$ cat src/rtl/xm_mem_access_if.sv
// rtl/xm_mem_access_if.sv - data-memory/MMIO request/acknowledge bus driven by the M stage
interface xm_mem_access_if #(
    parameter int ADDR_W = 12
);
    logic              mem_req;
    logic              mem_we;
    logic [ADDR_W-1:0] mem_addr;
    logic [31:0]       mem_wdata;
    logic              mem_ack;
    logic [31:0]       mem_rdata;

    modport master (
        output mem_req, mem_we, mem_addr, mem_wdata,
        input  mem_ack, mem_rdata
    );

    modport slave (
        input  mem_req, mem_we, mem_addr, mem_wdata,
        output mem_ack, mem_rdata
    );
endinterface

$ cat src/rtl/xm_mem_access.sv
// rtl/xm_mem_access.sv - M stage: lw/sw access with X/M stall, M/W result register (option: ACCESS_TIMEOUT_EN)
module xm_mem_access #(
    parameter int          ADDR_W   = 12,
    parameter int          TIMEOUT  = 255,
    parameter logic [31:0] ERR_CODE = 32'd7
) (
    input  logic                  clk,
    input  logic                  clr_n,
    input  logic                  i_xm_valid,
    input  logic [31:0]           i_xm_insn,
    input  logic [31:0]           i_xm_pc,
    input  logic [31:0]           i_xm_o,
    input  logic [31:0]           i_xm_b,
    input  logic [31:0]           i_xm_rstat,
    output logic                  o_xm_stall,
    xm_mem_access_if.master       mem,
    output logic                  o_mw_valid,
    output logic [31:0]           o_mw_insn,
    output logic [31:0]           o_mw_pc,
    output logic [31:0]           o_mw_o,
    output logic [31:0]           o_mw_d,
    output logic [31:0]           o_mw_rstat
);
    localparam logic [0:0] S_IDLE = 1'b0;
    localparam logic [0:0] S_WAIT = 1'b1;

    localparam logic [4:0] OPC_SW = 5'b00111;
    localparam logic [4:0] OPC_LW = 5'b01000;

    logic [0:0]        r_state;
    logic              r_we;
    logic              r_is_lw;
    logic [ADDR_W-1:0] r_addr;
    logic [31:0]       r_wdata;
    logic              r_mw_valid;
    logic [31:0]       r_mw_insn;
    logic [31:0]       r_mw_pc;
    logic [31:0]       r_mw_o;
    logic [31:0]       r_mw_d;
    logic [31:0]       r_mw_rstat;

    logic w_is_sw;
    logic w_is_lw;
    logic w_mem_op;
    logic w_done;
    logic w_timeout;

    assign w_is_sw  = (i_xm_insn[31:27] == OPC_SW);
    assign w_is_lw  = (i_xm_insn[31:27] == OPC_LW);
    assign w_mem_op = i_xm_valid & (w_is_sw | w_is_lw);

    // mem_req is high exactly while in WAIT, so ack is only ever looked at there
    assign w_done   = (r_state == S_WAIT) & mem.mem_ack;

`ifdef ACCESS_TIMEOUT_EN
    localparam int CNT_W = ($clog2(TIMEOUT + 1) > 8) ? $clog2(TIMEOUT + 1) : 8;

    logic [CNT_W-1:0] r_wait_cnt;

    // an ack arriving in the expiry cycle completes normally, hence the ~ack term
    assign w_timeout = (r_state == S_WAIT) & ~mem.mem_ack & (r_wait_cnt == CNT_W'(TIMEOUT));

    // count WAIT cycles; zero whenever idle so each access starts fresh
    always_ff @(posedge clk or negedge clr_n) begin
        if (!clr_n) begin
            r_wait_cnt <= '0;
        end else if (r_state == S_WAIT) begin
            r_wait_cnt <= r_wait_cnt + 1'b1;
        end else begin
            r_wait_cnt <= '0;
        end
    end
`else
    logic w_unused_cfg;

    assign w_timeout    = 1'b0;
    assign w_unused_cfg = ^{ERR_CODE, TIMEOUT};
`endif

    // hold X/M from decode of a mem op until the cycle the access finishes
    assign o_xm_stall = (r_state == S_IDLE) ? w_mem_op : ~(w_done | w_timeout);

    // two-state access sequencer plus the M/W result register
    always_ff @(posedge clk or negedge clr_n) begin
        if (!clr_n) begin
            r_state    <= S_IDLE;
            r_we       <= 1'b0;
            r_is_lw    <= 1'b0;
            r_addr     <= '0;
            r_wdata    <= '0;
            r_mw_valid <= 1'b0;
            r_mw_insn  <= '0;
            r_mw_pc    <= '0;
            r_mw_o     <= '0;
            r_mw_d     <= '0;
            r_mw_rstat <= '0;
        end else begin
            case (r_state)
                S_IDLE: begin
                    if (w_mem_op) begin
                        r_state    <= S_WAIT;
                        r_we       <= w_is_sw;
                        r_is_lw    <= w_is_lw;
                        r_addr     <= i_xm_o[ADDR_W-1:0];
                        r_wdata    <= i_xm_b;
                        r_mw_valid <= 1'b0;
                    end else begin
                        r_mw_valid <= i_xm_valid;
                        r_mw_insn  <= i_xm_insn;
                        r_mw_pc    <= i_xm_pc;
                        r_mw_o     <= i_xm_o;
                        r_mw_d     <= '0;
                        r_mw_rstat <= i_xm_rstat;
                    end
                end
                default: begin
                    if (w_done || w_timeout) begin
                        r_state    <= S_IDLE;
                        r_mw_valid <= 1'b1;
                        r_mw_insn  <= i_xm_insn;
                        r_mw_pc    <= i_xm_pc;
                        r_mw_o     <= i_xm_o;
                        r_mw_d     <= (w_done && r_is_lw) ? mem.mem_rdata : 32'd0;
                        r_mw_rstat <= w_done ? i_xm_rstat : ERR_CODE;
                    end
                end
            endcase
        end
    end

    assign mem.mem_req   = (r_state == S_WAIT);
    assign mem.mem_we    = r_we;
    assign mem.mem_addr  = r_addr;
    assign mem.mem_wdata = r_wdata;

    assign o_mw_valid = r_mw_valid;
    assign o_mw_insn  = r_mw_insn;
    assign o_mw_pc    = r_mw_pc;
    assign o_mw_o     = r_mw_o;
    assign o_mw_d     = r_mw_d;
    assign o_mw_rstat = r_mw_rstat;
endmodule

$ cat src/flat_wrapper.sv
// flat-port wrapper written by rule: the top's interface ports become plain ports
module xm_mem_access_flat 
#(
    parameter int          ADDR_W   = 12,
    parameter int          TIMEOUT  = 255,
    parameter logic [31:0] ERR_CODE = 32'd7
)
  (clk, clr_n, i_xm_valid, i_xm_insn, i_xm_pc, i_xm_o, i_xm_b, i_xm_rstat, o_xm_stall, o_mw_valid, o_mw_insn, o_mw_pc, o_mw_o, o_mw_d, o_mw_rstat, mem_mem_req, mem_mem_we, mem_mem_addr, mem_mem_wdata, mem_mem_ack, mem_mem_rdata);
  xm_mem_access_if #(.ADDR_W(ADDR_W)) mem_i ();
  input  logic clk;
  input  logic clr_n;
  input  logic i_xm_valid;
  input  logic [31:0] i_xm_insn;
  input  logic [31:0] i_xm_pc;
  input  logic [31:0] i_xm_o;
  input  logic [31:0] i_xm_b;
  input  logic [31:0] i_xm_rstat;
  output logic o_xm_stall;
  output logic o_mw_valid;
  output logic [31:0] o_mw_insn;
  output logic [31:0] o_mw_pc;
  output logic [31:0] o_mw_o;
  output logic [31:0] o_mw_d;
  output logic [31:0] o_mw_rstat;
  output wire logic [$bits(mem_i.mem_req)-1:0] mem_mem_req;
  output wire logic [$bits(mem_i.mem_we)-1:0] mem_mem_we;
  output wire logic [$bits(mem_i.mem_addr)-1:0] mem_mem_addr;
  output wire logic [$bits(mem_i.mem_wdata)-1:0] mem_mem_wdata;
  input wire logic [$bits(mem_i.mem_ack)-1:0] mem_mem_ack;
  input wire logic [$bits(mem_i.mem_rdata)-1:0] mem_mem_rdata;
  assign mem_mem_req = mem_i.mem_req;
  assign mem_mem_we = mem_i.mem_we;
  assign mem_mem_addr = mem_i.mem_addr;
  assign mem_mem_wdata = mem_i.mem_wdata;
  assign mem_i.mem_ack = mem_mem_ack;
  assign mem_i.mem_rdata = mem_mem_rdata;
  xm_mem_access #(.ADDR_W(ADDR_W), .TIMEOUT(TIMEOUT), .ERR_CODE(ERR_CODE)) u_core (.clk(clk), .clr_n(clr_n), .i_xm_valid(i_xm_valid), .i_xm_insn(i_xm_insn), .i_xm_pc(i_xm_pc), .i_xm_o(i_xm_o), .i_xm_b(i_xm_b), .i_xm_rstat(i_xm_rstat), .o_xm_stall(o_xm_stall), .mem(mem_i), .o_mw_valid(o_mw_valid), .o_mw_insn(o_mw_insn), .o_mw_pc(o_mw_pc), .o_mw_o(o_mw_o), .o_mw_d(o_mw_d), .o_mw_rstat(o_mw_rstat));
endmodule
$ cat config.mk
export PLATFORM = asap7
export DESIGN_NAME = xm_mem_access_flat
export DESIGN_NICKNAME = d
export VERILOG_FILES = /design/src/rtl/xm_mem_access_if.sv /design/src/rtl/xm_mem_access.sv /design/src/flat_wrapper.sv
export SDC_FILE = /design/constraint.sdc
export NUM_CORES = 1
export LEC_CHECK = 0
export BUFFER_PORTS_ARGS = -buffer_cell BUFx2_ASAP7_75t_R
export CAP_MARGIN = 15
export CORE_ASPECT_RATIO = 1.25
export CORE_MARGIN = 0.5
export CORE_UTILIZATION = 48
export CORNER = WC
export CTS_CLUSTER_SIZE = 24
export DETAILED_ROUTE_END_ITERATION = 8
export GPL_TIMING_DRIVEN = 0
export PLACE_DENSITY = 0.75
export SLEW_MARGIN = 20
export SYNTH_ARGS = -nofsm -noshare
export SYNTH_HDL_FRONTEND = slang
export SYNTH_SLANG_ARGS = --single-unit
$ cat constraint.sdc
# times in ps, capacitances in fF
create_clock -name clk -period 470 [get_ports clk]
set_input_delay 70.5 -clock clk [delete_from_list [all_inputs] [get_ports clk]]
set_output_delay 70.5 -clock clk [all_outputs]
set_load 1 [all_outputs]
$ cat asap7_excerpts/config.mk
# From asap7/config.mk (excerpt)
# The design's config.mk overrides what is set with ?=.
export DONT_USE_CELLS          = *x1p*_ASAP7* *xp*_ASAP7*
export DONT_USE_CELLS          += SDF* ICG*
export MIN_ROUTING_LAYER       ?= M2
export MIN_CLK_ROUTING_LAYER   ?= M4
export MAX_ROUTING_LAYER       ?= M7
$ cat asap7_excerpts/tech.lef
# From asap7/lef/asap7_tech_1x_201209.lef (excerpt)
LAYER M1
  TYPE ROUTING ;
  DIRECTION VERTICAL ;
  PITCH 0.036 ;
  WIDTH 0.018 ;
END M1
LAYER M2
  TYPE ROUTING ;
  DIRECTION HORIZONTAL ;
  WIDTH 0.018 ;
  PITCH 0.045 0.036 ;
END M2
LAYER M3
  TYPE ROUTING ;
  DIRECTION VERTICAL ;
  PITCH 0.036 ;
  WIDTH 0.018 ;
END M3
LAYER M4
  TYPE ROUTING ;
  DIRECTION HORIZONTAL ;
  PITCH 0.048 ;
  WIDTH 0.024 ;
END M4
LAYER M5
  TYPE ROUTING ;
  DIRECTION VERTICAL ;
  PITCH 0.048 ;
  WIDTH 0.024 ;
END M5
LAYER M6
  TYPE ROUTING ;
  DIRECTION HORIZONTAL ;
  PITCH 0.064 ;
  WIDTH 0.032 ;
END M6
LAYER M7
  TYPE ROUTING ;
  DIRECTION VERTICAL ;
  PITCH 0.064 ;
  WIDTH 0.032 ;
  TYPE ROUTING ;
  DIRECTION VERTICAL ;
END M7
# From asap7/lef/asap7sc7p5t_28_R_1x_220121a.lef (excerpt)
SITE asap7sc7p5t
  CLASS CORE ;
  SIZE 0.054 BY 0.270 ;
END asap7sc7p5t
$ cat asap7_excerpts/setRC.tcl
# From asap7/setRC.tcl (excerpt)
# kohm/um and fF/um, for estimates until the routed wires are extracted.
set_layer_rc -layer M2 -resistance 4.62311E-02 -capacitance 1.84542E-01
set_layer_rc -layer M3 -resistance 3.63251E-02 -capacitance 1.53955E-01
set_layer_rc -layer M4 -resistance 2.03083E-02 -capacitance 1.89434E-01
set_layer_rc -layer M5 -resistance 1.93005E-02 -capacitance 1.71593E-01
set_layer_rc -layer M6 -resistance 1.18619E-02 -capacitance 1.76146E-01
set_layer_rc -layer M7 -resistance 1.25311E-02 -capacitance 1.47030E-01
set_wire_rc -signal -resistance 3.23151E-02 -capacitance 1.73323E-01
set_wire_rc -clock -resistance 5.13971E-02 -capacitance 1.44549E-01
$ cat asap7_excerpts/cells.lib
/* Parts of the Liberty data used for synthesis and timing (excerpt, values as in the source).
   Cells: for some kinds of gate, the type with the most total area after synthesis of the first
   run. It also covers part of the worst setup path after layout of the first run. Some of that
   path's arcs have their delay table, in full. All files have the units and conditions of the
   first. Everything else is left out. */
/* asap7/lib/NLDM/asap7sc7p5t_AO_RVT_SS_nldm_211120.lib.gz */
library (asap7sc7p5t_AO_RVT_SS_nldm_211120) {
  delay_model : table_lookup;
  capacitive_load_unit (1,ff);
  leakage_power_unit : "1pW";
  time_unit : "1ps";
  voltage_unit : "1V";
  input_threshold_pct_fall : 50;
  input_threshold_pct_rise : 50;
  nom_temperature : 100;
  nom_voltage : 0.63;
  output_threshold_pct_fall : 50;
  output_threshold_pct_rise : 50;
  slew_lower_threshold_pct_fall : 10;
  slew_lower_threshold_pct_rise : 10;
  slew_upper_threshold_pct_fall : 90;
  slew_upper_threshold_pct_rise : 90;
  operating_conditions (PVT_0P63V_100C) {
    process : 1;
    temperature : 100;
    voltage : 0.63;
  }
  cell (AO21x2_ASAP7_75t_R) {
    area : 0.10206;
    leakage_power () {
      value : 2239.41;
    }
    pin (Y) {
      direction : output;
      function : "(A1 * A2) + (B)";
      max_capacitance : 92.16;
    }
    pin (A1) {
      direction : input;
      capacitance : 0.514953;
      rise_capacitance : 0.514953;
      fall_capacitance : 0.508024;
    }
    pin (A2) {
      direction : input;
      capacitance : 0.529686;
      rise_capacitance : 0.529686;
      fall_capacitance : 0.529582;
    }
    pin (B) {
      direction : input;
      capacitance : 0.530288;
      rise_capacitance : 0.526534;
      fall_capacitance : 0.530288;
    }
  }
}
/* asap7/lib/NLDM/asap7sc7p5t_INVBUF_RVT_SS_nldm_220122.lib.gz */
library (asap7sc7p5t_INVBUF_RVT_SS_nldm_211120) {
  lu_table_template (delay_template_7x7_x1) {
    variable_1 : input_net_transition;
    variable_2 : total_output_net_capacitance;
  }
  cell (BUFx6f_ASAP7_75t_R) {
    area : 0.1458;
    pin (Y) {
      direction : output;
      function : "A";
      max_capacitance : 184.32;
      timing () {
        related_pin : "A";
        timing_sense : positive_unate;
        timing_type : combinational;
        cell_fall (delay_template_7x7_x1) {
          index_1 ("5, 10, 20, 40, 80, 160, 320");
          index_2 ("2.88, 5.76, 11.52, 23.04, 46.08, 92.16, 184.32");
          values ( \
            "23.4347, 26.8166, 32.4494, 42.4492, 61.4884, 99.0754, 174.014", \
            "25.3251, 28.6431, 34.2268, 44.2316, 63.2571, 100.827, 175.808", \
            "28.8082, 32.1925, 37.8381, 47.8333, 66.8814, 104.484, 179.415", \
            "35.6888, 39.0962, 44.7122, 54.6717, 73.7153, 111.175, 186.126", \
            "45.8207, 49.4843, 55.4354, 65.6246, 84.6795, 122.125, 197.015", \
            "59.1864, 63.2342, 69.599, 80.1976, 99.4632, 136.81, 211.456", \
            "76.2117, 80.7925, 87.8708, 99.0524, 118.571, 156.154, 230.7" \
          );
        }
      }
    }
    pin (A) {
      direction : input;
      capacitance : 1.11924;
      rise_capacitance : 1.11924;
      fall_capacitance : 1.11802;
    }
  }
}
/* asap7/lib/NLDM/asap7sc7p5t_SEQ_RVT_SS_nldm_220123.lib */
library (asap7sc7p5t_SEQ_RVT_SS_nldm_220123) {
  cell (DFFASRHQNx1_ASAP7_75t_R) {
    area : 0.37908;
    leakage_power () {
      value : 4004.39;
    }
    pin (QN) {
      direction : output;
      function : "IQN";
      max_capacitance : 46.08;
    }
    pin (CLK) {
      direction : input;
      capacitance : 0.433982;
      rise_capacitance : 0.433982;
      fall_capacitance : 0.433396;
    }
    pin (D) {
      direction : input;
      capacitance : 0.527811;
      rise_capacitance : 0.527811;
      fall_capacitance : 0.521693;
    }
    pin (RESETN) {
      direction : input;
      capacitance : 0.704025;
      rise_capacitance : 0.704025;
      fall_capacitance : 0.701066;
    }
    pin (SETN) {
      direction : input;
      capacitance : 1.02641;
      rise_capacitance : 1.02641;
      fall_capacitance : 1.0259;
    }
    ff (IQN,IQNN) {
      clear : "!SETN";
      clocked_on : "CLK";
      next_state : "!D";
      preset : "!RESETN";
    }
  }
}
/* asap7/lib/NLDM/asap7sc7p5t_SIMPLE_RVT_SS_nldm_211120.lib.gz */
library (asap7sc7p5t_SIMPLE_RVT_SS_nldm_211120) {
  lu_table_template (delay_template_7x7_x1) {
    variable_1 : input_net_transition;
    variable_2 : total_output_net_capacitance;
  }
  cell (AND3x1_ASAP7_75t_R) {
    area : 0.08748;
    pin (Y) {
      direction : output;
      function : "(A * B * C)";
      max_capacitance : 46.08;
      timing () {
        related_pin : "A";
        timing_sense : positive_unate;
        timing_type : combinational;
        cell_fall (delay_template_7x7_x1) {
          index_1 ("5, 10, 20, 40, 80, 160, 320");
          index_2 ("0.72, 1.44, 2.88, 5.76, 11.52, 23.04, 46.08");
          values ( \
            "20.3433, 24.3182, 31.5829, 45.6314, 73.5266, 129.198, 240.483", \
            "22.1466, 26.0418, 33.3103, 47.3759, 75.2738, 130.938, 242.223", \
            "25.5733, 29.5653, 36.8528, 50.918, 78.8124, 134.488, 245.773", \
            "31.5268, 35.6471, 42.928, 56.9762, 84.9954, 140.314, 251.56", \
            "39.0155, 43.3676, 50.9563, 65.2074, 92.8051, 148.729, 260.008", \
            "48.3919, 53.1003, 61.0556, 75.4453, 103.541, 159.415, 270.581", \
            "59.8164, 65.1734, 73.7563, 88.4899, 116.659, 172.32, 283.826" \
          );
        }
      }
    }
    pin (A) {
      direction : input;
      capacitance : 0.548668;
      rise_capacitance : 0.547046;
      fall_capacitance : 0.548668;
    }
    pin (B) {
      direction : input;
      capacitance : 0.511133;
      rise_capacitance : 0.511133;
      fall_capacitance : 0.501984;
    }
    pin (C) {
      direction : input;
      capacitance : 0.510343;
      rise_capacitance : 0.510343;
      fall_capacitance : 0.499426;
    }
  }
  cell (AND4x1_ASAP7_75t_R) {
    area : 0.10206;
    leakage_power () {
      value : 1383.4;
    }
    pin (Y) {
      direction : output;
      function : "(A * B * C * D)";
      max_capacitance : 46.08;
    }
    pin (A) {
      direction : input;
      capacitance : 0.553061;
      rise_capacitance : 0.552403;
      fall_capacitance : 0.553061;
    }
    pin (B) {
      direction : input;
      capacitance : 0.510941;
      rise_capacitance : 0.510941;
      fall_capacitance : 0.502132;
    }
    pin (C) {
      direction : input;
      capacitance : 0.507309;
      rise_capacitance : 0.507309;
      fall_capacitance : 0.496968;
    }
    pin (D) {
      direction : input;
      capacitance : 0.526481;
      rise_capacitance : 0.526481;
      fall_capacitance : 0.514802;
    }
  }
  cell (OR3x2_ASAP7_75t_R) {
    area : 0.10206;
    pin (Y) {
      direction : output;
      function : "(A) + (B) + (C)";
      max_capacitance : 92.16;
      timing () {
        related_pin : "C";
        timing_sense : positive_unate;
        timing_type : combinational;
        cell_fall (delay_template_7x7_x1) {
          index_1 ("5, 10, 20, 40, 80, 160, 320");
          index_2 ("1.44, 2.88, 5.76, 11.52, 23.04, 46.08, 92.16");
          values ( \
            "54.246, 60.6781, 70.7843, 87.528, 117.167, 173.622, 285.458", \
            "55.4343, 61.8733, 71.9907, 88.7301, 118.362, 174.826, 286.665", \
            "57.408, 63.8102, 73.986, 90.7058, 120.346, 176.816, 288.666", \
            "61.0422, 67.4627, 77.6124, 94.3507, 123.998, 180.49, 292.306", \
            "67.6823, 74.1818, 84.3856, 101.16, 130.824, 187.266, 299.067", \
            "77.2637, 84.1184, 94.793, 112.025, 142.179, 198.832, 310.489", \
            "91.6862, 99.0085, 110.086, 127.999, 158.798, 215.857, 328.16" \
          );
        }
      }
    }
    pin (A) {
      direction : input;
      capacitance : 0.54974;
      rise_capacitance : 0.54974;
      fall_capacitance : 0.548778;
    }
    pin (B) {
      direction : input;
      capacitance : 0.50876;
      rise_capacitance : 0.501622;
      fall_capacitance : 0.50876;
    }
    pin (C) {
      direction : input;
      capacitance : 0.538296;
      rise_capacitance : 0.529822;
      fall_capacitance : 0.538296;
    }
  }
}
# The excerpt's cells in the synthesized netlist of the first run
[synth_cell_usage] lib_cell="DFFASRHQNx1" n=208 area_um2=78.849
[synth_cell_usage] lib_cell="AO21x2" n=130 area_um2=13.268
[synth_cell_usage] lib_cell="AND4x1" n=129 area_um2=13.166
[synth_cell_usage] lib_cell="AND3x1" n=48 area_um2=4.199
[synth_cell_usage] lib_cell="other types (20)" n=379 area_um2=29.437
[synth_cell_usage] lib_cell="all cells" n=894 area_um2=138.918

# Worst setup path after layout of the first run, arc by arc
# With extracted wires. A load is pins plus wire; the timer also models wire resistance, so a delay can differ from the table's value at that load.
[layout_launch] kind="reg-to-output" launch_clk_at_ps=138.6
[layout_path_arcs] lib_cell="DFFASRHQNx1" arc="CLK -> QN" edges="rise -> fall" input_wire_delay_ps=0.0 in_slew_ps=23.3 output_load_fF=3.04 arc_delay_ps=111.5
[layout_path_arcs] lib_cell="AND2x2" arc="A -> Y" edges="fall -> fall" input_wire_delay_ps=0.5 in_slew_ps=62.3 output_load_fF=1.99 arc_delay_ps=50.9
[layout_path_arcs] lib_cell="AND3x1" arc="A -> Y" edges="fall -> fall" input_wire_delay_ps=0.1 in_slew_ps=19.5 output_load_fF=1.41 arc_delay_ps=29.1
[layout_path_arcs] lib_cell="OR3x2" arc="C -> Y" edges="fall -> fall" input_wire_delay_ps=0.2 in_slew_ps=19.8 output_load_fF=4.60 arc_delay_ps=69.5
[layout_path_arcs] lib_cell="BUFx6f" arc="A -> Y" edges="fall -> fall" input_wire_delay_ps=1.2 in_slew_ps=41.5 output_load_fF=1.15 arc_delay_ps=34.0
[layout_capture] arrival_time_ps=435.7 t_required_ps=399.5 path_slack_ps=-36.2

==> results of run 1 <==
state kept, by name (all words and copies together), names as in the netlist:
register	count
u_core.o_mw_d	32
u_core.r_is_lw	1
u_core.mem.mem_we	1
u_core.mem.mem_wdata	32
u_core.o_mw_o	32
u_core.o_mw_insn	32
u_core.o_mw_rstat	32
u_core.mem.mem_addr	12
u_core.o_mw_pc	32
u_core.mem.mem_req	1
u_core.o_mw_valid	1
timing repair:
item,in CTS,in global routing
endpoints found under the hold margin,257,16
cloned,1,1
gates resized for setup,13,12
pin swaps,3,2
hold buffers,272,16
setup endpoints to repair,1,74
setup buffers,6,2
power by group:
group	internal [W]	switching [W]	total (W)	leakage, nW
registers	0.000375	0.0000136	0.000389	481
clock network	0.000183	0.000138	0.000321	108
logic	0.000153	0.000122	0.000277	1700
worst max-delay path: stages (launching register included):
cell and delay (ps):
DFFASRHQNx1 112, AND2x2 51, AND3x1 29, OR3x2 69, BUFx6f 34
stage by stage:
step                TNS [ps]  hold slack, ps
floorplan                  0           42.25
global placement      -50420           85.20
detailed placement         0           84.00
CTS                   -416.9           2.972
global route           -1020         -0.7600
finish                -78.59           6.541
logic make-up after synthesis:
logic type	after synthesis	share of synthesized area (%)
AND/OR/NAND/NOR	189	13.42
AO/OA/AOI/OAI	207	15.81
buffers and inverters	289	13.98
other	1	0.03149
flip-flops	208	56.76
cell usage in the layout, fill, tap and decap left out:
cell type    synthesis  layout
BUFx8                0      29
OR3x2                0       1
TIEHIx1              1     208
NAND2x2              1       1
BUFx12f             20      19
BUFx4                0       3
BUFx24               0       3
BUFx2               32     725
AO21x1              43      43
BUFx3               12      25
NAND3x1              1       1
BUFx4f               3       3
AO22x2              32      32
OR4x2                1       1
BUFx5               10      10
OR3x1                3       2
NAND2x1              2       2
AO21x2             130     130
AND2x2               1       1
NOR2x1               1       1
AOI21x1              1       1
NOR3x1               1       1
INVx1              212     212
OR2x2                1       1
DFFASRHQNx1        208     208
BUFx6f               0       3
OA22x2               1       1
AND4x1             129     129
AND3x1              48      48
layer usage:
metal	vias up	wire length, um
M1	4619	-
M6	2	0
M5	4	201
M7	-	3
M3	1190	2041
M4	277	559
M2	6676	1175
area by class of cell:
class                   count  area, sq um  share of cell area [%]
inverters                 212        9.273                   4.403
repair buffers            704        52.69                   25.02
flip-flops and latches    208        78.85                   37.44
well taps                 140        4.082                   1.939
multi-input cells         396        40.62                   19.29
plain buffers              74        9.973                   4.736
clock buffers              42        6.007                   2.852
tie cells                 208        9.098                   4.320
synthesized netlist by cell type:
library cell    n
DFFASRHQNx1   208
BUFx3          12
NAND3x1         1
OR2x2           1
BUFx4f          3
AO21x2        130
NOR2x1          1
AOI21x1         1
AO21x1         43
INVx1         212
NAND2x2         1
AND3x1         48
BUFx2          32
AND2x2          1
AO22x2         32
TIEHIx1         1
NOR3x1          1
OR4x2           1
OA22x2          1
NAND2x1         2
BUFx5          10
AND4x1        129
BUFx12f        20
OR3x1           3
final timing paths:
kind / from / to / slack [ps]
min in group asynchronous: clr_n / u_core.o_mw_pc[22] / 9
max in group asynchronous: clr_n / u_core.o_mw_d[9] / 322
worst min-delay path: i_xm_rstat[10] / u_core.o_mw_rstat[10] / 7
worst min register to register: u_core.o_mw_rstat[9] / u_core.o_mw_rstat[9] / 87
worst max-delay path: u_core.mem.mem_req / o_xm_stall / -36
worst max register to register: u_core.mem.mem_req / u_core.o_mw_rstat[22] / -5
==> run summary, run 1 <==
grt M4 use - 4.655%
Worst-path clk slew - 23 ps
Avg Cell Area, Syn - 0.1554 sq um
Overflow after GRT - 0
clk_skew - 8.924 ps
Post-Syn Area - 138.9 sq um
Yosys Warn Count - 1
I/O pin count - 404
Max Fclk - 1.976 GHz
status - finished, violations left
Initial Util - 48.44%
gr usage total - 14.34%
post-route cell area - 210.6 sq um
Place WS - 7.749 ps
Max-Cap Viols - 0
Die ar. - 324.6 sq um
Placeable Area - 286.8 sq um
Filler cells - 1292
RSZ-0062 raised after global routing - true
HP Class - in2reg
violated checks - negative setup slack
relative slew slack - 29.39%
Yosys top cell by area - DFFASRHQNx1
main area contributors after synthesis - DFFASRHQNx1, AO21x2, AND4x1, INVx1, BUFx12f
CTS buffer count - 24
Die W - 16.22 um
Sink Count - 208
busiest layer in global routing - M3
DRC violations left - 0
1st-iter DRT viols - 250
Seq/Total Area, Yosys - 56.76%
P&R area growth vs syn - 51.60%
PortBufs - 403
post-route minimum period - 506.2 ps
Clock Latency Late Sink - 139 ps
Worst EP required - 400 ps
pins over their slew limit - 0
H-tree Lvls - 1
GR Layer Usage M3 - 30.69%
CTS tree - built
WP data arrival - 436 ps
DP Cell Count - 1647
vias - 12770
TritonRoute pass-1 iters - 4
number of global-route vias before repair - 12100
leakage - 2285 nW
Setup crit end kind - output port
number of cells produced by synthesis - 894
Period Utilization, post-route - 107.7%
M2 Track Usage GR - 30.47%
Final Util - 73.43%
die height - 20.02 um
vias per inst - 6.435
final worst setup slack - -36.17 ps
nets - 2024
total power - 0.0009871 W
CTS Root Cell - BUFx4
share of cells above drive strength 1 - 53.58%
post-synthesis register bit count - 208
ANT nets after route - 0
worst vdd ir - 3.136 mV
R2R depth - 8
placed inst area - 182.8 sq um
drt total wl - 3982 um
worst-path fanout max - 4
WS Path Type - reg2out
cell count of the worst hold path - 4
pwr dens - 4687 mW/mm^2
Finished Layout Cells - 1984
gpl congestion - 0.5897
number of antenna diodes - 0
FP Rows - 70
first-pass GRT wire length - 6090 um
Final HPWL DP - 2650 um
Routed WL per cell - 2.007 um
largest net degree at the start of global routing - 61
Hold Vio Cnt, Final - 0
Synth cell types - 24
Worst-Margin Slew - 225.9 ps
CTS Buffer Depth - 3
top-area cell type share of the netlist area - 56.76%
final number of setup-violating endpoints - 26
Worst setup SP type - register
Note: power is estimated with default switching activity, not from simulation.
==> run 2: changes to the inputs <==
--- a/config.mk
+++ b/config.mk
@@ -7,7 +7,7 @@
 export LEC_CHECK = 0
 export BUFFER_PORTS_ARGS = -buffer_cell BUFx2_ASAP7_75t_R
 export CAP_MARGIN = 15
-export CORE_ASPECT_RATIO = 1.25
+export CORE_ASPECT_RATIO = 1.5
 export CORE_MARGIN = 0.5
 export CORE_UTILIZATION = 48
 export CORNER = WC
@@ -15,6 +15,7 @@
 export DETAILED_ROUTE_END_ITERATION = 8
 export GPL_TIMING_DRIVEN = 0
 export PLACE_DENSITY = 0.75
+export RECOVER_POWER = 25
 export SLEW_MARGIN = 20
 export SYNTH_ARGS = -nofsm -noshare
 export SYNTH_HDL_FRONTEND = slang
==> run summary, run 2 (same netlist as run 1, synthesis figures left out) <==
Sink Count - 208
PortBufs - 403
status - finished, violations left
FP Rows - 77
Place WS - 9.333 ps
Worst-Margin Slew - 405.6 ps
relative slew slack - -26.76%
largest net degree at the start of global routing - 58
Sequential Power Share - 37.0%
TritonRoute pass-1 iters - 4
Placeable Area - 287.4 sq um
drt total wl - 4427 um
Sw Share - 27.54%
gpl congestion - 0.5790
vias - 13680
RSZ-0062 raised after global routing - true
pwr dens - 4778 mW/mm^2
Filler cells - 1153
Routed WL per cell - 2.083 um
Worst-path clk slew - 25 ps
Worst EP required - 400 ps
Hold WS - 8.247 ps
ANT nets after route - 0
H-tree Lvls - 1
CTS Buffer Depth - 3
nets - 2149
die height - 21.84 um
pins over their slew limit - 170
WS Path Type - reg2out
most frequent cells in the layout - BUFx2, INVx1, DFFASRHQNx1, TIEHIx1, AO21x2
area taken by multi-input logic gates - 40.61 sq um
Max-Cap Viols - 0
logic gate share of total power - 27.8%
Fin Setup TNS - -537.4 ps
total power - 0.001052 W
Die ar. - 325.1 sq um
P&R area growth vs syn - 58.50%
clk_skew - 10.17 ps
Final HPWL DP - 2678 um
clock share of power - 35.2%
Initial Util - 48.34%
CTS buffer count - 24
I/O pin count - 404
post-route minimum period - 516.2 ps
CTS tree - built
Clock Latency Late Sink - 142 ps
Die W - 14.89 um
number of antenna diodes - 0
Max Fclk - 1.937 GHz
final worst setup slack - -46.22 ps
Hold Vio Cnt, Final - 0
worst-path fanout max - 3
share of cells above drive strength 1 - 56.52%
final number of setup-violating endpoints - 115
CTS Root Cell - BUFx4
WP data arrival - 446 ps
violated checks - max-slew violations, negative setup slack
1st-iter DRT viols - 342
Overflow after GRT - 0
DRC violations left - 0
Period Utilization, post-route - 109.8%
vias per inst - 6.437
most common cell after layout, fill and taps aside - BUFx2
HP Class - in2reg
leakage - 2400 nW
register area - 78.85 sq um
Setup crit end kind - output port
first-pass GRT wire length - 6192 um
number of global-route vias before repair - 12320
gr usage total - 14.67%
switching pwr - 0.0002897 W
Worst setup SP type - register
worst vdd ir - 2.157 mV
Internal - 0.0007599 W
[run 2: cell count changes in the layout (fill, tap and decap cells not counted), sizes merged]
cell	change
BUF	+125
INV	+2
[run 2: per-layer routing]
metal	global-route usage (%)	wire [um]	vias to the layer above
M1	-	-	4871
M2	29.70	1240	7137
M3	33.06	2399	1382
M4	4.152	560	287
M5	4.572	224	2
M6	0	2	0
M7	0	0	-
[run 2: power by group through the flow]
| stage | registers [W] | clock network [W] | logic [W] |
|---|---|---|---|
| after floorplan | 0.000393 | 0 | 0.000139 |
| after global placement | 0.000397 | 0 | 0.000233 |
| after detailed placement | 0.000395 | 0 | 0.000238 |
| after CTS | 0.000388 | 0.000371 | 0.000273 |
| after global routing | 0.000391 | 0.000386 | 0.000304 |
| final | 0.000390 | 0.000370 | 0.000292 |
[run 2: stage by stage]
stage | util [%] | instance area [sq um] | std cells
final | 76.61 | 220.2 | 2125
after detailed placement | 63.72 | 183.1 | 1661
after CTS | 73.93 | 212.5 | 2007
after global placement | 63.27 | 181.8 | 1658
after global routing | 76.61 | 220.2 | 2125
after floorplan | - | 148.0 | 1101
[run 2: cell type report]
cell class	instances	area share (%)
clock buffers	42	3.165
flip-flops and latches	208	35.81
repair buffers	828	27.59
inverters	212	4.211
plain buffers	75	4.542
well taps	154	2.039
multi-input cells	396	18.44
clock inverters	2	0.06622
tie cells	208	4.132
[run 2: worst paths after layout]
path | startpoint | end | slack [ps] | cells past startpoint
worst max register to register | u_core.mem.mem_req | u_core.o_mw_pc[10] | -10 | 8
min in group asynchronous | clr_n | u_core.o_mw_pc[28] | 110 | 5
worst min register to register | u_core.o_mw_rstat[9] | u_core.o_mw_rstat[9] | 85 | 1
worst max-delay path | u_core.mem.mem_req | o_xm_stall | -46 | 5
max in group asynchronous | clr_n | u_core.o_mw_d[11] | 146 | 6
worst min-delay path | mem_mem_ack | u_core.o_mw_d[31] | 8 | 3
[run 2: critical path, cell delays in order, from the launching register on]
cell and delay [ps]:
DFFASRHQNx1 106, AND2x2 50, AND4x1 29, OR3x1 52
BUFx10 39, BUFx6f 25
[run 2: timing repair]
action / 4_1_cts / 5_1_grt
endpoints found under the hold margin: 260 / 125
gates cloned: 1 / 0
setup buffers: 5 / 1
hold buffers: 298 / 117
pin swaps: 3 / 2
endpoints found under the setup margin: 1 / 131
==> run 3: changes to the inputs <==
--- a/config.mk
+++ b/config.mk
@@ -5,6 +5,7 @@
 export SDC_FILE = /design/constraint.sdc
 export NUM_CORES = 1
 export LEC_CHECK = 0
+export ABC_AREA = 1
 export BUFFER_PORTS_ARGS = -buffer_cell BUFx2_ASAP7_75t_R
 export CAP_MARGIN = 15
 export CORE_ASPECT_RATIO = 1.5
@@ -14,7 +15,7 @@
 export CTS_CLUSTER_SIZE = 24
 export DETAILED_ROUTE_END_ITERATION = 8
 export GPL_TIMING_DRIVEN = 0
-export PLACE_DENSITY = 0.75
+export PLACE_DENSITY = 0.74
 export RECOVER_POWER = 25
 export SLEW_MARGIN = 20
 export SYNTH_ARGS = -nofsm -noshare
==> run summary, run 3 <==
worst vdd ir - 2.274 mV
TritonRoute pass-1 iters - 4
nets - 2057
CP top delay family - buffers and inverters
gr usage total - 12.38%
M2 wire length - 1073 um
pwr dens - 4483 mW/mm^2
WS Path Type - reg2out
H-tree Lvls - 1
Clock Latency Late Sink - 112 ps
M4 wire len - 414 um
final number of setup-violating endpoints - 0
number of antenna diodes - 0
I/O pin count - 404
DRC violations left - 0
number of cells produced by synthesis - 1033
relative slew slack - -21.61%
leakage - 2099 nW
1st-iter DRT viols - 131
FP Rows - 79
RSZ-0062 raised after global routing - false
Seq/Total Area, Yosys - 53.67%
drt total wl - 3509 um
Most used DFF post-synth - DFFASRHQNx1
ANT nets after route - 0
cell count of the worst hold path - 4
WP data arrival - 371 ps
main area contributors after synthesis - DFFASRHQNx1, OAI21x1, INVx1, NAND2x1, BUFx4f
top-count cell post-synth - INVx1
Overflow after GRT - 0
WL M3 - 1858 um
Worst setup SP type - register
status - finished, violations left
Setup crit end kind - output port
post-synthesis register bit count - 208
Place WS - 32.17 ps
most common cell after layout, fill and taps aside - BUFx2
Hold EP - u_core.o_mw_rstat[4]
CTS Root Cell - BUFx8
CTS Buffer Depth - 3
max incr delay on CP - 101 ps
violated checks - max-slew violations
Hold Vio Cnt, Final - 0
Sink Count - 208
CTS buffer count - 12
crit path buf inv count - 4
register area - 78.85 sq um
worst-path fanout max - 7
Routed WL per cell - 1.735 um
Avg Cell Area, Syn - 0.1422 sq um
Max Fclk - 2.266 GHz
die height - 22.43 um
post-route minimum period - 441.3 ps
Worst path slowest cell - DFFASRHQNx1
Synth top cells by count - INVx1, OAI21x1, DFFASRHQNx1, NAND2x1, BUFx3
Synth cell types - 17
first-pass GRT wire length - 5507 um
Final HPWL DP - 2662 um
final worst setup slack - 28.72 ps
gpl congestion - 0.5566
P&R area growth vs syn - 42.68%
PortBufs - 403
R2R Setup Slk - 46 ps
Worst EP required - 400 ps
Worst-path clk slew - 24 ps
RR Endpoint - u_core.o_mw_rstat[6]
vias - 11610
Filler cells - 1531
top-area cell type share of the netlist area - 53.67%
async set or reset register ratio after synthesis - 100.0%
CTS tree - built
Die W - 15.28 um
Initial Util - 48.50%
Period Utilization, post-route - 93.89%
vias per inst - 5.740
CP Cell Sequence - BUFx3 > NOR2x1 > INVx1 > OAI21x1 > BUFx6f > BUFx2
most frequent cells in the layout - BUFx2, INVx1, OAI21x1
number of global-route vias before repair - 11400
min-delay src - i_xm_rstat[4]
pins over their slew limit - 101
HP Class - in2reg
Yosys Warn Count - 1
clk_skew - 9.698 ps
share of cells above drive strength 1 - 36.91%
Placeable Area - 302.9 sq um
Worst-Margin Slew - 389.2 ps
R2R Path Start - u_core.mem.mem_req
Max-Cap Viols - 0
Fin Setup TNS - 0 ps
Die ar. - 342.8 sq um
Yosys top cell by area - DFFASRHQNx1
R2R depth - 7
largest net degree at the start of global routing - 60
Post-Syn Area - 146.9 sq um
area taken by multi-input logic gates - 47.36 sq um
==> run 3: cells by family (layout without fill, tap and decap cells) <==
group / after synthesis / after routing / share of synthesized area [%]
AOI/OAI and AO/OA: 337 / 337 / 26.79
buffers and inverters: 397 / 1021 / 14.06
DFF: 208 / 208 / 53.67
other: 1 / 208 / 0.02977
and+or+nand+nor: 90 / 90 / 5.449
==> run 3: worst register-to-register path: cells and delay by family (launching register included) <==
kind                   cells  stage delay [ps]
AO/OA/AOI/OAI              2               48
buffers and inverters      4              226
flip-flops                 1              101
AND/OR/NAND/NOR            1               18
==> run 3: how the worst max path moves through the flow <==
stage | from | to | slack (ps) | cells after the start
6_report | u_core.mem.mem_req | o_xm_stall | 29 | 6
5_1_grt | u_core.mem.mem_req | o_xm_stall | 10 | 6
4_1_cts | u_core.mem.mem_req | o_xm_stall | 10 | 6
3_5_place_dp | i_xm_insn[28] | o_xm_stall | 32 | 9
3_3_place_gp | clr_n | u_core.o_mw_insn[4] | -275 | 1
2_1_floorplan | u_core.mem.mem_req | u_core.mem.mem_wdata[11] | 93 | 7
==> run 3: timing repair <==
action / CTS / global route
setup endpoints to repair: 1 / 1
hold buffers: 194 / 0
pin swaps: 3 / 0
setup buffers: 4 / 4
hold endpoints to repair: 250 / 0
==> run 3: metal layers <==
layer	vias up	GRT usage (%)	share of wire, %
M7	-	0	0
M6	0	0	0
M5	2	3.370	4.6
M4	203	3.635	12
M3	777	27.49	53
M2	6133	25.84	31
M1	4492	-	-
==> run 3: through the flow <==
stage	hold WS [ps]	power, W	instances	cell area (sq um)	util, %
after floorplan	42.25	0.0005350	1240	156.0	-
after global placement	81.39	0.0006395	1801	189.9	62.70
after detailed placement	81.96	0.0006431	1804	191.4	63.17
after CTS	3.526	0.0009468	2018	210.1	69.37
after global routing	2.069	0.0009720	2022	209.6	69.19
final	8.199	0.0009396	2022	209.6	69.19
==> run 3: where the power goes <==
part | switching [W] | internal (W) | leakage [nW]
Sequential | 0.0000280 | 0.000390 | 492
Combinational | 0.000123 | 0.000114 | 1510
Clock | 0.000132 | 0.000151 | 92.4
==> run 3: cell type report <==
cell class | count | share of cell area, %
multi-input combinational | 427 | 22.59
buffer | 58 | 2.748
tap | 158 | 2.198
timing repair buffer | 608 | 21.36
tie | 208 | 4.341
inverter | 338 | 7.060
sequential | 208 | 37.62
clock buffer | 17 | 2.080
